File: src/rtl/btn_event_gen.sv
// Per-button event generator: turns debounced levels into 1-cycle press/release/short/long/repeat pulses.
// Auto-repeat in HOLD is built only when BTN_AUTO_REPEAT_EN is defined; otherwise repeat_pulse is tied low.
module btn_event_gen #(
  parameter int BTN_WIDTH     = 8,
  parameter bit ACTIVE_LOW    = 1'b1,
  parameter int CNT_W         = 24,
  parameter int LONG_CYCLES   = 12000000,
  parameter int REPEAT_CYCLES = 2400000
) (
  input  logic                 clk,
  input  logic                 rst,
  input  logic [BTN_WIDTH-1:0] btn_deb,
  output logic [BTN_WIDTH-1:0] btn_level,
  output logic [BTN_WIDTH-1:0] press_pulse,
  output logic [BTN_WIDTH-1:0] release_pulse,
  output logic [BTN_WIDTH-1:0] short_pulse,
  output logic [BTN_WIDTH-1:0] long_pulse,
  output logic [BTN_WIDTH-1:0] repeat_pulse
);

  typedef enum logic [1:0] {
    IDLE  = 2'd0,
    PRESS = 2'd1,
    HOLD  = 2'd2
  } state_t;

  localparam logic [CNT_W-1:0] LONG_TERM = CNT_W'(LONG_CYCLES - 1);

  if (LONG_CYCLES < 2) begin : g_bad_long
    $error("btn_event_gen: LONG_CYCLES must be at least 2");
  end
  if (REPEAT_CYCLES < 2) begin : g_bad_repeat
    $error("btn_event_gen: REPEAT_CYCLES must be at least 2");
  end

`ifdef BTN_AUTO_REPEAT_EN
  localparam logic [CNT_W-1:0] REPEAT_TERM = CNT_W'(REPEAT_CYCLES - 1);
`endif

  logic [BTN_WIDTH-1:0] pr;
  logic [BTN_WIDTH-1:0] rise;
  logic [BTN_WIDTH-1:0] fall;
  logic [BTN_WIDTH-1:0] prev_q;

  state_t           state_q [BTN_WIDTH];
  state_t           state_d [BTN_WIDTH];
  logic [CNT_W-1:0] cnt_q   [BTN_WIDTH];
  logic [CNT_W-1:0] cnt_d   [BTN_WIDTH];

  logic [BTN_WIDTH-1:0] press_q,   press_d;
  logic [BTN_WIDTH-1:0] release_q, release_d;
  logic [BTN_WIDTH-1:0] short_q,   short_d;
  logic [BTN_WIDTH-1:0] long_q,    long_d;
`ifdef BTN_AUTO_REPEAT_EN
  logic [BTN_WIDTH-1:0] repeat_q,  repeat_d;
`endif

  assign pr   = ACTIVE_LOW ? ~btn_deb : btn_deb;
  assign rise = pr & ~prev_q;
  assign fall = ~pr & prev_q;

  always_comb begin
    press_d   = '0;
    release_d = '0;
    short_d   = '0;
    long_d    = '0;
`ifdef BTN_AUTO_REPEAT_EN
    repeat_d  = '0;
`endif
    for (int i = 0; i < BTN_WIDTH; i++) begin
      state_d[i] = state_q[i];
      cnt_d[i]   = cnt_q[i];
      // A fall always wins over a counter terminal reached on the same cycle.
      case (state_q[i])
        IDLE: begin
          if (rise[i]) begin
            press_d[i] = 1'b1;
            cnt_d[i]   = '0;
            state_d[i] = PRESS;
          end
        end
        PRESS: begin
          if (fall[i]) begin
            release_d[i] = 1'b1;
            short_d[i]   = 1'b1;
            state_d[i]   = IDLE;
          end else if (cnt_q[i] == LONG_TERM) begin
            long_d[i]  = 1'b1;
            cnt_d[i]   = '0;
            state_d[i] = HOLD;
          end else begin
            cnt_d[i] = cnt_q[i] + CNT_W'(1);
          end
        end
        HOLD: begin
          if (fall[i]) begin
            release_d[i] = 1'b1;
            state_d[i]   = IDLE;
`ifdef BTN_AUTO_REPEAT_EN
          end else if (cnt_q[i] == REPEAT_TERM) begin
            repeat_d[i] = 1'b1;
            cnt_d[i]    = '0;
          end else begin
            cnt_d[i] = cnt_q[i] + CNT_W'(1);
          end
`else
          end else if (cnt_q[i] != '1) begin
            cnt_d[i] = cnt_q[i] + CNT_W'(1);
          end
`endif
        end
        default: begin
          state_d[i] = IDLE;
          cnt_d[i]   = '0;
        end
      endcase
    end
  end

  // prev_q tracks pr even in reset, so a button held through reset never looks like a new press.
  always_ff @(posedge clk) begin
    prev_q <= pr;
    if (rst) begin
      press_q   <= '0;
      release_q <= '0;
      short_q   <= '0;
      long_q    <= '0;
`ifdef BTN_AUTO_REPEAT_EN
      repeat_q  <= '0;
`endif
      for (int i = 0; i < BTN_WIDTH; i++) begin
        state_q[i] <= IDLE;
        cnt_q[i]   <= '0;
      end
    end else begin
      press_q   <= press_d;
      release_q <= release_d;
      short_q   <= short_d;
      long_q    <= long_d;
`ifdef BTN_AUTO_REPEAT_EN
      repeat_q  <= repeat_d;
`endif
      for (int i = 0; i < BTN_WIDTH; i++) begin
        state_q[i] <= state_d[i];
        cnt_q[i]   <= cnt_d[i];
      end
    end
  end

  assign btn_level     = prev_q;
  assign press_pulse   = press_q;
  assign release_pulse = release_q;
  assign short_pulse   = short_q;
  assign long_pulse    = long_q;
`ifdef BTN_AUTO_REPEAT_EN
  assign repeat_pulse  = repeat_q;
`else
  assign repeat_pulse  = '0;
`endif

endmodule
File: config.mk
export PLATFORM = ihp-sg13g2
export DESIGN_NAME = btn_event_gen
export DESIGN_NICKNAME = d
export VERILOG_FILES = /design/src/rtl/btn_event_gen.sv
export SDC_FILE = /design/constraint.sdc
export NUM_CORES = 1
export LEC_CHECK = 0
export BUFFER_PORTS_ARGS = -buffer_cell sg13g2_buf_2
export CELL_PAD_IN_SITES_DETAIL_PLACEMENT = 1
export CELL_PAD_IN_SITES_GLOBAL_PLACEMENT = 1
export CORE_AREA = 20 20 272 275
export CTS_CLUSTER_SIZE = 8
export DETAILED_ROUTE_END_ITERATION = 10
export DIE_AREA = 0 0 292 295
export GPL_TIMING_DRIVEN = 0
export PLACE_DENSITY = 0.79
export RECOVER_POWER = 25
export SETUP_SLACK_MARGIN = 0.5
export SLEW_MARGIN = 0
export SYNTH_ARGS = -nofsm -noshare
export SYNTH_HDL_FRONTEND = slang
export SYNTH_SLANG_ARGS = --single-unit
File: constraint.sdc
create_clock -name clk -period 1.97 [get_ports clk]
set_input_delay 0.394 -clock clk [delete_from_list [all_inputs] [get_ports clk]]
set_output_delay 0.394 -clock clk [all_outputs]
set_load 0.01 [all_outputs]
Word-level counts from Yosys, hierarchy flattened
Memories as Yosys holds them, arrays and structs flattened.
Cells that the tools add are included.
{"block": "word_totals", "mem_count": 2, "latchBits": 0, "wordCells": 299, "mem_bits_ro": 0, "ramBits": 208, "ff_bits": 40, "in_bits": 10, "out_inout_bits": 48}
{"memory": "cnt_q", "depth": 8, "word_bits": 24, "rd": 8, "rd_ports_with_merged_regs": 0, "write_ports": 8, "line": "47", "text": "logic [CNT_W-1:0] cnt_q [BTN_WIDTH];"}
{"memory": "state_q", "depth": 8, "word_bits": 2, "rd": 8, "rd_ports_with_merged_regs": 0, "write_ports": 8, "line": "45", "text": "state_t state_q [BTN_WIDTH];"}
{"block": "op_classes", "n_eq_ne": 32, "bitwise": 45, "shifts": 0, "n_addsub": 8, "mul": 0, "reduce_logical": 48, "order_cmp": 0, "div_mod_pow": 0, "muxes": 131}
{"cell": "2-to-1 mux 24 bit", "n": 48}
{"cell": "one-hot mux 24 bit (3 select lines)", "n": 8}
{"cell": "adder 24 x 1 -> 24 bit (second input constant)", "n": 8}
{"cell": "== test 24 bit (second input constant)", "n": 8}
{"cell": "inequality test 24 bit (second input constant)", "n": 8}
{"cell": "2-to-1 mux 2 bit", "n": 40}
{"cell": "OR reduction 2 bit", "n": 32}
{"cell": "one-hot mux 2 bit (3 select lines)", "n": 8}
{"cell": "2-to-1 mux 1 bit", "n": 27}
{"cell": "NOT 1 bit", "n": 24}
{"cell": "NOT 8 bit", "n": 3}
{"cell": "OR reduction 3 bit", "n": 8}
{"cell": "AND 8 bit", "n": 2}
{"cell": "== test 2 x 1 -> 1 bit (second input constant)", "n": 8}
{"cell": "== test 2 bit (second input constant)", "n": 8}
{"cell": "zero test 2 bit", "n": 8}
{"cell": "bitwise OR 1 bit", "n": 16}

Depth between registers and ports, before layout
Gate-level depths: netlist of the first run.
{"block": "logic_depth", "ltp_word": 6, "depth_mapped": 12, "mapped_depth_nobuf": 6}

Worst setup path before layout of the first run
OpenSTA, ideal clock, no wires.
{"block": "synth_timing", "path_kind": "input to register", "start": "input btn_deb[3]", "end": "memory cnt_q[3][10], in the netlist cnt_q[0][82]", "path_slack_ns": 0.553, "setup_time_ns": 0.121, "n_path_buf": 3, "required_time_ns": 1.849, "arrival_time_ns": 1.295, "cell_stages": 9, "cell_sequence": "buf_2 nor2_1 o21ai_1 a221oi_1 buf_4 buf_4 nand3_1 xor2_1 nor2_1"}
{"element": "start, declared", "line": "12", "text": "input logic [BTN_WIDTH-1:0] btn_deb,"}
{"element": "end, declared", "line": "47"}

Worst setup path after layout of the first run
{"block": "layout_timing", "start": "input rst", "end": "register long_q[7], in the netlist long_pulse[7]"}
{"block": "layout_via", "elab_chain_cells": 1}
{"element": "start, declared", "line": "11", "text": "input logic rst,"}
{"element": "OR reduction 3 bit (no source line)"}
{"element": "end signal, assigned", "line": "139", "text": "long_q <= long_d;"}
{"element": "end, declared", "line": "53", "text": "logic [BTN_WIDTH-1:0] long_q, long_d;"}
Every way passes these cells.
A chain may end at the register's enable or synchronous reset.

==> summary by stage, run 1 <==
Yosys
Of the post-synthesis cell area, the dominant cell type holds 42.2%. The flip-flop and latch count after synthesis is 248. The leading area contributor after synthesis is sg13g2_dfrbpq_1.

The number of different library cells used by synthesis comes to 35. In the post-synthesis netlist, the biggest area contributors are sg13g2_dfrbpq_1 42%, sg13g2_a21oi_1 4.8%, sg13g2_nor2_1 4.5%, sg13g2_nand4_1 4.2%, sg13g2_buf_1 3.7%. Summing every instance area after synthesis gives 28800 um^2. For this run, the number of Yosys warnings is 1. Sequential elements use 42.2% of the synthesized area. Averaged over all synthesized cells, the footprint is 14.7 um^2.

The count of mapped cells out of synthesis is 1958.

Setup path
The largest fanout on the critical path is 8. The category of the worst setup path capture point is a flip-flop. Tracing the worst setup path back leads to its startpoint at rst. In this run the worst setup path terminates at long_pulse[7]. The setup slack on the worst flop-to-flop path is 0.33 ns. The worst setup path is of the in -> reg kind. The data arrival time of the critical path is 1.85 ns. The endpoint of the worst register-to-register path is cnt_q[0][65]. Data on the critical path is required at its endpoint by 2.14 ns. The startpoint of the most critical register-to-register path is cnt_q[0][48]. STA classifies the critical path startpoint as a primary input. Measured in cells, the most critical reg-to-reg path has a length of 12.

Floorplan
From bottom edge to top edge, the die measures 295 um. The floorplan step defined a die boundary enclosing 86100 um^2. The area inside the core boundary is 62700 um^2. The die is 292 um wide.

After floorplanning, the core was divided into 66 placement rows. The starting density of the core is 45.9%. The boundary pin count is 58.

Across the placement rows, the number of tap cells is 0.

Drt
The Metal4 wire length is 2.64 mm. For this block, the routed nets add up to 71.8 mm of wire. The antenna violation net count after detailed routing is 0. The first-iteration detailed-routing DRC count is 929. For this block, wires on Metal2 add up to 41.3 mm.

The Metal3 routed wirelength is 27.8 mm. After detailed routing, the number of vias per cell comes to 6.09. The remaining routing DRC violations is 0.

The detailed-routing iteration count for the pre-antenna-repair pass is 5. The average wire length per cell after detail routing is 28.1 um. The final route contains 15600 vias.

Place
Routability-driven placement finished with a final weighted congestion of 0.491. The final HPWL from detailed placement is 48.2 mm. Buffers placed on the I/O ports in this run total 42.

The post-placement cell area is 31500 um^2.

CTS
In this run the clock root is driven by a sg13g2_buf_8. TritonCTS built the clock tree. The number of clock buffers added by TritonCTS is 40. The depth of the CTS H-tree is 3.

The source-to-sink clock delay at the later pin of the worst-skew pair is 0.30 ns. Clock-pin slew was measured on the worst setup and hold paths at 0.03 ns. In this run the deepest clock path goes through 3 buffers. The clock drives 248 sinks.

Final layout
From synthesis to final layout, the design area changed by 30.0%. The final net count is 2565. The post-route netlist has 19.3% of its cells at a drive strength greater than 1. The count of antenna diodes in the layout is 0. The final standard cell area without fillers is 37400 um^2.

Cells fill 59.7% of the core in the end.

Hold path
The worst hold-check path type is in -> reg. The startpoint identified for the worst hold timing path is btn_deb[1].

Global routing
For this run the aggregate overflow at the end of global routing stands at 0. For this run, the total global-route usage over all layers was measured as 9.93%. The initial antenna violation count is 0. The via count of the first global-routing pass is 15100.

The maximum number of pins on one net before global-route repair is 9. The global-route wire length before repair is 103 mm.

Flow run
Max-cap violations in this run came to 0.

STA
The worst slew margin relative to its limit is 83.3%. On the final layout, the worst hold slack is 0.246 ns. Between clock sinks in the finished design, the worst skew comes to 0.0110 ns. The number of max-slew violations in the final report is 0. The worst path uses 85.1% of the clock period. The total setup violations reported at the end of the flow is 0. At the pin with the least slew margin, the transition time is 0.418 ns.

The number of hold violations in the final report was 0. Setup repair after global routing could not meet its margin everywhere. The final critical-path required period is 1.68 ns. The timing-limited maximum frequency is 596 MHz. The number of max-fanout violations in the final report came to 0.

Power
After layout, the design draws a total of 12100 uW. The largest vdd supply drop is 12000 uV. The analysis attributes to cell leakage a power of 1.56 uW. The areal power density over the cells is 324 nW/um^2.

Status
The flow ran to the end, and the final reports show no timing, DRC or antenna violations.
==> power by group <==
part | internal, uW | total, uW | switching (uW)
Clock | 2690 | 4230 | 1540
Combinational | 486 | 1030 | 548
Sequential | 6860 | 6880 | 11.2
==> critical path, stage by stage <==
cell           delay (ns)
sg13g2_buf_1         0.17
sg13g2_buf_4         0.18
sg13g2_buf_4         0.14
sg13g2_buf_1         0.15
sg13g2_buf_1         0.31
sg13g2_buf_2         0.22
sg13g2_buf_4         0.19
sg13g2_nor3_2        0.08
==> kinds of logic after synthesis <==
kind of cell	after synthesis	synth area share (%)
other	2	0.0504
and+or+nand+nor	895	29.7
xor gates and xnor gates	49	2.47
buffers and inverters	412	13.2
AOI/OAI and AO/OA	344	11.9
muxes	8	0.504
DFF	248	42.2
==> timing repair <==
| item | in CTS | in global routing |
|---|---|---|
| pin swaps | 80 | 170 |
| cloned | 0 | 0 |
| resized for setup | 204 | 209 |
| setup endpoints to repair | 225 | 200 |
| hold buffers | 0 | 0 |
| setup buffers | 79 | 117 |
==> Yosys cell counts (all sizes together) <==
master,count
buf,326
dfrbpq,248
nor2,180
a21oi,158
nand2,119
nand4,111
o21ai,105
nand3,96
inv,86
nor3,77
and2,70
nor4,60
a22oi,37
nor2b,35
or4,29
xor2,29
and4,26
a21o,25
nand3b,22
nand2b,21
xnor2,20
a221oi,19
or2,19
and3,15
or3,15
mux2,8
tiehi,1
tielo,1
==> how the worst min path moves through the flow <==
stage | endpoint | slack, ns | cells after the start
after floorplan | cnt_q[0][23] | 0.27 | 2
after global placement | cnt_q[0][23] | 0.28 | 2
after detailed placement | cnt_q[0][23] | 0.30 | 2
after CTS | btn_level[1] | 0.20 | 2
after global routing | btn_level[1] | 0.23 | 2
final | btn_level[1] | 0.25 | 2
==> final cells by class <==
type                            instances  area [um^2]
Fill cell                            4221        25300
Multi-Input combinational cell       1296        13400
Sequential cell                       248        12200
Buffer                                326         4210
Timing Repair Buffer                  301         3640
Tie cell                              256         1860
Clock buffer                           41         1660
Inverter                               86          481
==> state kept, by name, summed over array words and instances (netlist names) <==
name,count
short_pulse,8
long_pulse,8
press_pulse,8
cnt_q,192
btn_level,8
state_q,16
release_pulse,8
==> layout by cell type (no fill, tap or decap), types with 69 or more instances in the layout <==
master	instances
sg13g2_a21oi_1	131
sg13g2_and2_1	69
sg13g2_buf_1	325
sg13g2_buf_2	136
sg13g2_buf_8	94
sg13g2_dfrbpq_1	222
sg13g2_inv_1	83
sg13g2_nand2_1	102
sg13g2_nand3_1	96
sg13g2_nand4_1	111
sg13g2_nor2_1	154
sg13g2_o21ai_1	105
sg13g2_tiehi	248
==> layer usage <==
layer / part of all wire, % / track usage, %
Metal2: 58 / 26.9
Metal3: 39 / 14.2
Metal4: 3.7 / 0.0911
Metal5: 0.018 / 0
==> through the flow <==
stage / std cells / worst slack [ns] / setup TNS [ns]
global placement: 2254 / -0.184 / -2.98
CTS: 2437 / 0.405 / 0
floorplan: 2212 / 0.553 / 0
detailed placement: 2317 / -0.608 / -20.56
finish: 2554 / 0.293 / 0
global route: 2554 / 0.158 / 0
No activity file was read; power rests on OpenSTA's default activity.
==> run 2, diff against run 1 <==
--- a/config.mk
+++ b/config.mk
@@ -13,7 +13,7 @@
 export DETAILED_ROUTE_END_ITERATION = 10
 export DIE_AREA = 0 0 292 295
 export GPL_TIMING_DRIVEN = 0
-export PLACE_DENSITY = 0.79
+export PLACE_DENSITY = 0.76
 export RECOVER_POWER = 25
 export SETUP_SLACK_MARGIN = 0.5
 export SLEW_MARGIN = 0
==> run 2 against run 1 <==
Effect of this change:
- maximum frequency is essentially flat
- core utilization up 0.27 points
- cell area increased by 0.46%
- count of clock-buffer cells in the layout unchanged
- sequential share of layout area fell by 0.16 points
- non-clock buffer count did not move
- final cell count unchanged
- critical path depth decreased by 1
- register-to-register slack gained 0.02 ns
- worst setup slack improved by 0.0016 ns
- via count fell by 1.3%
- sequential cell count unchanged
- critical path type unchanged
- critical endpoint is now cnt_q[0][25]
- largest cell class unchanged
==> summary by stage, run 2 (same netlist as run 1, synthesis figures left out) <==
Global routing
The initial antenna violation count was 0. The via count of the first global-routing pass is 15200. The global-route total usage across every layer is 9.89%. Global routing consumed, on the Metal4 layer, 0.0202% of the routing resources.

The most used routing layer in global routing is Metal2. The remaining global-route overflow is 0. The global-route wire length before repair is 103 mm.

In the global route stage, Metal3 resource usage came out at 14.7%. The Metal2 global-route usage is 26.2%. Entering global routing, the biggest net connects 9 pins.

Power
The largest vdd supply drop is 7940 uV. After layout, the design draws a total of 12100 uW. The areal power density over the cells is 323 nW/um^2.

The analysis attributes to cell leakage a power of 1.56 uW.

CTS
Buffers inserted to repair hold after CTS numbered 0. For the worst-skew pair, the clock arrives at the later sink with an insertion delay of 0.30 ns. In this run the clock root is driven by a sg13g2_buf_8.

The maximum buffer depth of the clock tree is 3. The clock drives 248 sinks. The number of clock buffers inserted by TritonCTS is 40. The H-tree was split into 3 levels. The clock slew seen by the registers of the worst setup and hold paths is 0.03 ns. The CTS tree is built.

Place
The worst setup timing slack at the placement stage is -0.714 ns. The placed cell count is 2317. After legalization and detailed placement, the total HPWL measured 47.7 mm. The count of buffers added on input and output ports is 42. The last weighted congestion value of the routability-driven placer is 0.485.

Final layout
The number of fillers in the final layout is 4221. At the end of the flow, the number of nets in the layout was 2565. The multi-input combinational cells in the finished layout cover a total of 13500 um^2. The layout-stage area growth over the synthesis result is 30.6%. The largest registers in the layout are cnt_q (192), state_q (16). Cells with a size suffix above 1 make up 20.6% of the layout. The register with the most flip-flops in the layout has 192 of them. The count of antenna diodes in the layout is 0. The library cell used most frequently in the layout, excluding fill and tap cells, is sg13g2_buf_1.

The register area is 12200 um^2. Once layout is complete, the cells apart from fillers number 2554. The top cell types in the final layout, fill and taps aside, are 317 x sg13g2_buf_1, 248 x sg13g2_tiehi, 224 x sg13g2_dfrbpq_1, 148 x sg13g2_nor2_1, 144 x sg13g2_buf_2. The register containing the most flip-flops in the final layout is cnt_q.

Floorplan
The total die area is 86100 um^2. The boundary pin count is 58. The starting density of the core is 45.9%.

The flow inserted 0 tap cells. Measured along the x axis, the die boundary spans 292 um. The core region is 62700 um^2.

After floorplanning, the core was divided into 66 placement rows. The die height is 295 um.

Drt
The total via count in the routed design is 15400. The remaining routing DRC violations is 0. The via density per instance is 6.01. The average wire length per cell after detail routing is 27.1 um. The detailed-routing iteration count for the pre-antenna-repair pass is 5.

The detailed router finished its first iteration with 898 violations. The detail route stage leaves a number of antenna-violating nets equal to 0. The detailed-route wire length is 69.2 mm.

STA
Headroom to the max-slew limit came out at 83.6%. The worst-case hold slack is 0.244 ns. Based on the critical path, the design can be clocked at up to 597 MHz. The routed design could run at a clock period as short as 1.68 ns. The number of max-slew violations in the final report is 0. At the pin with the least slew margin, the transition time is 0.410 ns.

After layout, the worst setup slack is 0.295 ns. The setup skew after layout is 0.0132 ns. Setup total negative slack on the finished layout was measured at 0 ns. Setup repair after global routing could not meet its margin everywhere. The total setup violations reported at the end of the flow is 0. In the finished design, the share of the clock period the worst path needs comes to 85.0%. The number of hold violations in the final report is 0. The number of max-fanout violations in the final report is 0.

Setup path
The signal on the critical path passes through buf_2, buf_1, buf_1, buf_1, buf_1, buf_1, a21oi_1. The data arrival time of the critical path is 1.84 ns. The critical path data required time is 2.13 ns. The most frequent cell on the critical path is sg13g2_buf_1. The buffer and inverter count on the worst path is 6. Along the worst path, the maximum fanout reaches 8.

In this run the number of cells on the critical path is 7. The peak per-stage delay on the critical path is 0.37 ns. The number of cells on the worst reg-to-reg path is 10. The worst setup path is of the in -> reg kind. The cell with the largest stage delay on the worst path is sg13g2_buf_1. In this design, the largest share of critical-path delay is due to buffers and inverters. The worst setup path is launched from a primary input. STA classifies the critical path endpoint as a flip-flop.

Status
The run finished with clean final reports.

Flow run
The max-capacitance violation count is 0.

Hold path
The worst hold path was traced through 2 stages. The worst hold path belongs to the class in -> reg.
-- run 2: per-stage QoR --
stage               utilization [%]  cell area, um^2
floorplan                         -            30600
global placement               49.4            31000
detailed placement             50.2            31500
CTS                            56.2            35200
global route                   59.9            37600
finish                         59.9            37600
-- run 2: worst register-to-register path, stage delays in order (launching register included) --
cell             delay (ns)
sg13g2_dfrbpq_1        0.18
sg13g2_buf_8           0.08
sg13g2_nand4_1         0.15
sg13g2_buf_2           0.14
sg13g2_buf_4           0.10
sg13g2_nor4_2          0.25
sg13g2_nand4_1         0.20
sg13g2_buf_2           0.13
sg13g2_mux2_1          0.13
sg13g2_a22oi_1         0.09
sg13g2_nor2_1          0.04
-- run 2: path summary, 6_finish.rpt --
check / endpoint / slack, ns / startpoint
setup / recovery: cnt_q[0][25] / 0.29 / rst
hold / removal: btn_level[1] / 0.24 / btn_deb[1]
setup reg to reg: cnt_q[0][71] / 0.35 / cnt_q[0][55]
hold reg to reg: press_pulse[4] / 0.29 / btn_level[4]
-- run 2: routing by layer --
layer / up-vias / wire, um
Metal1: 7826 / -
Metal3: 392 / 27900
Metal4: 6 / 2340
Metal5: - / 37
Metal2: 7133 / 38900
-- run 2: area by class of cell --
class	instances	area share (%)
multi-input cells	1296	35.9
flip-flops and latches	248	32.4
plain buffers	326	11.2
repair buffers	301	9.79
tie cells	256	4.94
clock buffers	41	4.42
inverters	86	1.27
-- run 2: timing repair --
action / in CTS / in global routing
setup buffers: 102 / 94
endpoints found under the setup margin: 228 / 213
resized for setup: 216 / 242
pin swaps: 76 / 189
-- run 2: power by group --
| part | total (uW) | internal (uW) | switching [uW] |
|---|---|---|---|
| Clock | 4240 | 2690 | 1540 |
| Sequential | 6870 | 6860 | 10.8 |
| Combinational | 1030 | 491 | 542 |
==> run 3, diff against run 2 <==
--- a/config.mk
+++ b/config.mk
@@ -15,7 +15,6 @@
 export GPL_TIMING_DRIVEN = 0
 export PLACE_DENSITY = 0.76
 export RECOVER_POWER = 25
-export SETUP_SLACK_MARGIN = 0.5
 export SLEW_MARGIN = 0
 export SYNTH_ARGS = -nofsm -noshare
 export SYNTH_HDL_FRONTEND = slang
==> run 3 against run 2 <==
Effect of this change:
- register-to-register slack worse by 0.22 ns
- clock skew down 0.0037 ns
- non-clock buffer count shrank 191
- sequential cell count is the same
- sequential share of layout area rose by 4.2 points
- wire length down 10%
- critical path type is now reg -> reg
- critical endpoint is now cnt_q[0][57]
==> summary by stage, run 3 (same netlist as run 1, synthesis figures left out) <==
Setup path
The startpoint of the most critical register-to-register path is cnt_q[0][50]. The data arrival time of the critical path is 2.01 ns. The logic depth of the worst register-to-register path is 11. In this run the worst path has a maximum fanout of 8.

The endpoint of the worst register-to-register path is cnt_q[0][57]. The critical path in this run is classified as reg -> reg. The sort of element at the start of the critical path is a flip-flop. The category of the worst setup path capture point is a flip-flop.

The critical path data required time is 2.13 ns. The setup slack on the worst flop-to-flop path is 0.13 ns.

Floorplan
The die covers 86100 um^2. Once the floorplan was initialized, standard cells occupied 45.9% of the core. The die outline width is 292 um. The area inside the core boundary is 62700 um^2. The boundary pin count is 58. The initialized floorplan defines 66 standard-cell rows.

The number of well taps is 0. The die height is 295 um.

Place
The last weighted congestion value of the routability-driven placer is 0.485. The post-placement cell area is 31500 um^2. Timing analysis after detailed placement gives a worst setup slack of -0.714 ns. In this run the tool buffered the top-level ports with 42 buffer cells. The final HPWL from detailed placement is 47.7 mm.

STA
Measured against its own limit, the worst slew margin works out to 85.0%. The total setup violations reported at the end of the flow is 0. The timing-limited maximum frequency is 542 MHz.

The actual slew at the worst max-slew pin is 0.376 ns. Setup repair after global routing left no endpoint under its margin. For the final database, setup skew stands at 0.00950 ns. The worst-case hold slack is 0.244 ns. The minimum setup slack in the final design is 0.126 ns. The number of max-fanout violations in the final report came to 0. The number of hold violations in the final report was 0. Subtracting the final worst setup slack from the clock period gives 1.84 ns. The number of max-slew violations in the final report is 0. The final critical path takes up 93.6% of the cycle.

Final layout
The final net count is 2374. In the layout the commonest cells are 248 x sg13g2_dfrbpq_1, 248 x sg13g2_tiehi, 243 x sg13g2_buf_1, 180 x sg13g2_nor2_1, 151 x sg13g2_a21oi_1. The register containing the most flip-flops in the final layout is cnt_q. Measured on the finished design, the core utilization comes to 52.8%. The repair_antennas step left the layout with diodes totalling 0. In the final layout, the registers with the most flip-flops are cnt_q (192), state_q (16). The register with the most flip-flops in the layout has 192 of them. Of the cells placed in the final design, the portion with a size suffix greater than 1 is 11.2%. The finished cells cover 33200 um^2. The filler cells instantiated in the layout total 4416.

Relative to the synthesized area, the layout overhead comes to 15.2%.

Drt
Wire segments on Metal3 add up to 26.3 mm in the final route. For this block, the initial DRC count from the detailed router was 722. The Metal4 wire length is 1.25 mm. Dividing the detail-routed wire length by the instance count gives 26.3 um. The post-route Metal2 wirelength is 34.6 mm. The via density per instance is 5.97. The antenna violation net count after detailed routing is 0. The total via count in the routed design is 14100. The highest routing layer actually used is Metal4. The first TritonRoute pass finished after 4 iterations.

The remaining routing DRC violations is 0. The detailed-route wire length is 62.1 mm.

Global routing
After global routing the overflow that remains totals 0. The via count of the first global-routing pass came to 14600. The global-route total usage across every layer is 9.45%. The first global-routing pass estimated 98.4 mm of wire.

The maximum number of pins on one net before global-route repair is 9. The initial antenna violation count is 0.

Hold path
The worst hold path terminates at btn_level[1]. The number of stages on the worst hold path is 2. The worst hold-check path type is in -> reg. The worst hold path begins at btn_deb[1].

Status
The run finished with clean final reports.

Power
The overall power consumption is 11800 uW. The analysis attributes to cell leakage a power of 1.77 uW. In this run the power density over the cells is 355 nW/um^2. The worst-case IR drop observed on VDD is 17800 uV.

CTS
The clock slew seen by the registers of the worst setup and hold paths is 0.03 ns. The clock net in this run drives a total of 248 sinks. The maximum buffer depth of the clock tree is 3. TritonCTS built the clock tree. The tree is rooted in a sg13g2_buf_8. The source-to-sink clock delay at the later pin of the worst-skew pair is 0.30 ns. The H-tree was split into 3 levels. The number of clock buffers inserted by TritonCTS is 40.

Flow run
The tool flagged a number of max-cap violations equal to 0.
## run 3: cell count changes in the layout (fill, tap and decap cells not counted), sizes merged
cell | previous run | this run
buf | 668 | 477
## run 3: worst max-delay path by stage
stage                       from               end  slack, ns
global placement             rst  release_pulse[4]      -0.28
global route        cnt_q[0][50]      cnt_q[0][64]      0.004
floorplan             btn_deb[3]      cnt_q[0][82]       0.55
CTS                          rst  release_pulse[4]     0.0009
detailed placement           rst  release_pulse[4]      -0.71
finish              cnt_q[0][50]      cnt_q[0][57]       0.13
## run 3: area by class of cell
type	count	area, um^2	area share (%)
clock buffer	41	1660	5.02
tie	256	1860	5.60
multi-input combinational	1296	12800	38.7
inverter	86	468	1.41
timing repair buffer	110	855	2.58
buffer	326	3320	10.0
sequential	248	12100	36.6
## run 3: through the flow
step,cells,TNS (ns)
after global placement,2254,-4.96
after floorplan,2212,0
after CTS,2358,0
after detailed placement,2317,-40.37
final,2363,0
after global routing,2363,0
## run 3: worst max-delay path, stage by stage (launching register included)
cell	delay [ns]
sg13g2_dfrbpq_1	0.18
sg13g2_buf_8	0.08
sg13g2_and4_1	0.15
sg13g2_buf_4	0.10
sg13g2_nand4_1	0.17
sg13g2_nor4_2	0.27
sg13g2_nand2b_1	0.14
sg13g2_buf_8	0.09
sg13g2_buf_8	0.07
sg13g2_buf_1	0.20
sg13g2_a22oi_1	0.14
sg13g2_a21oi_1	0.10
## run 3: where the power goes
part | switching, uW | internal [uW]
sequential | 10.1 | 6860
clock | 1530 | 2690
combinational | 463 | 223
## run 3: metal layers
layer / up-vias / track usage, %
Metal1: 7425 / -
Metal2: 6464 / 24.5
Metal4: 0 / 0.0557
Metal5: - / 0
Metal3: 224 / 14.3
## run 3: what timing repair did
| item | 4_1_cts | 5_1_grt |
|---|---|---|
| hold buffers | 0 | 0 |
| endpoints found under the setup margin | 81 | 64 |
| resized for setup | 12 | 10 |
| setup buffers | 0 | 5 |
| endpoints found under the hold margin | 0 | 0 |
| pin swaps | 0 | 2 |
| cloned | 0 | 0 |
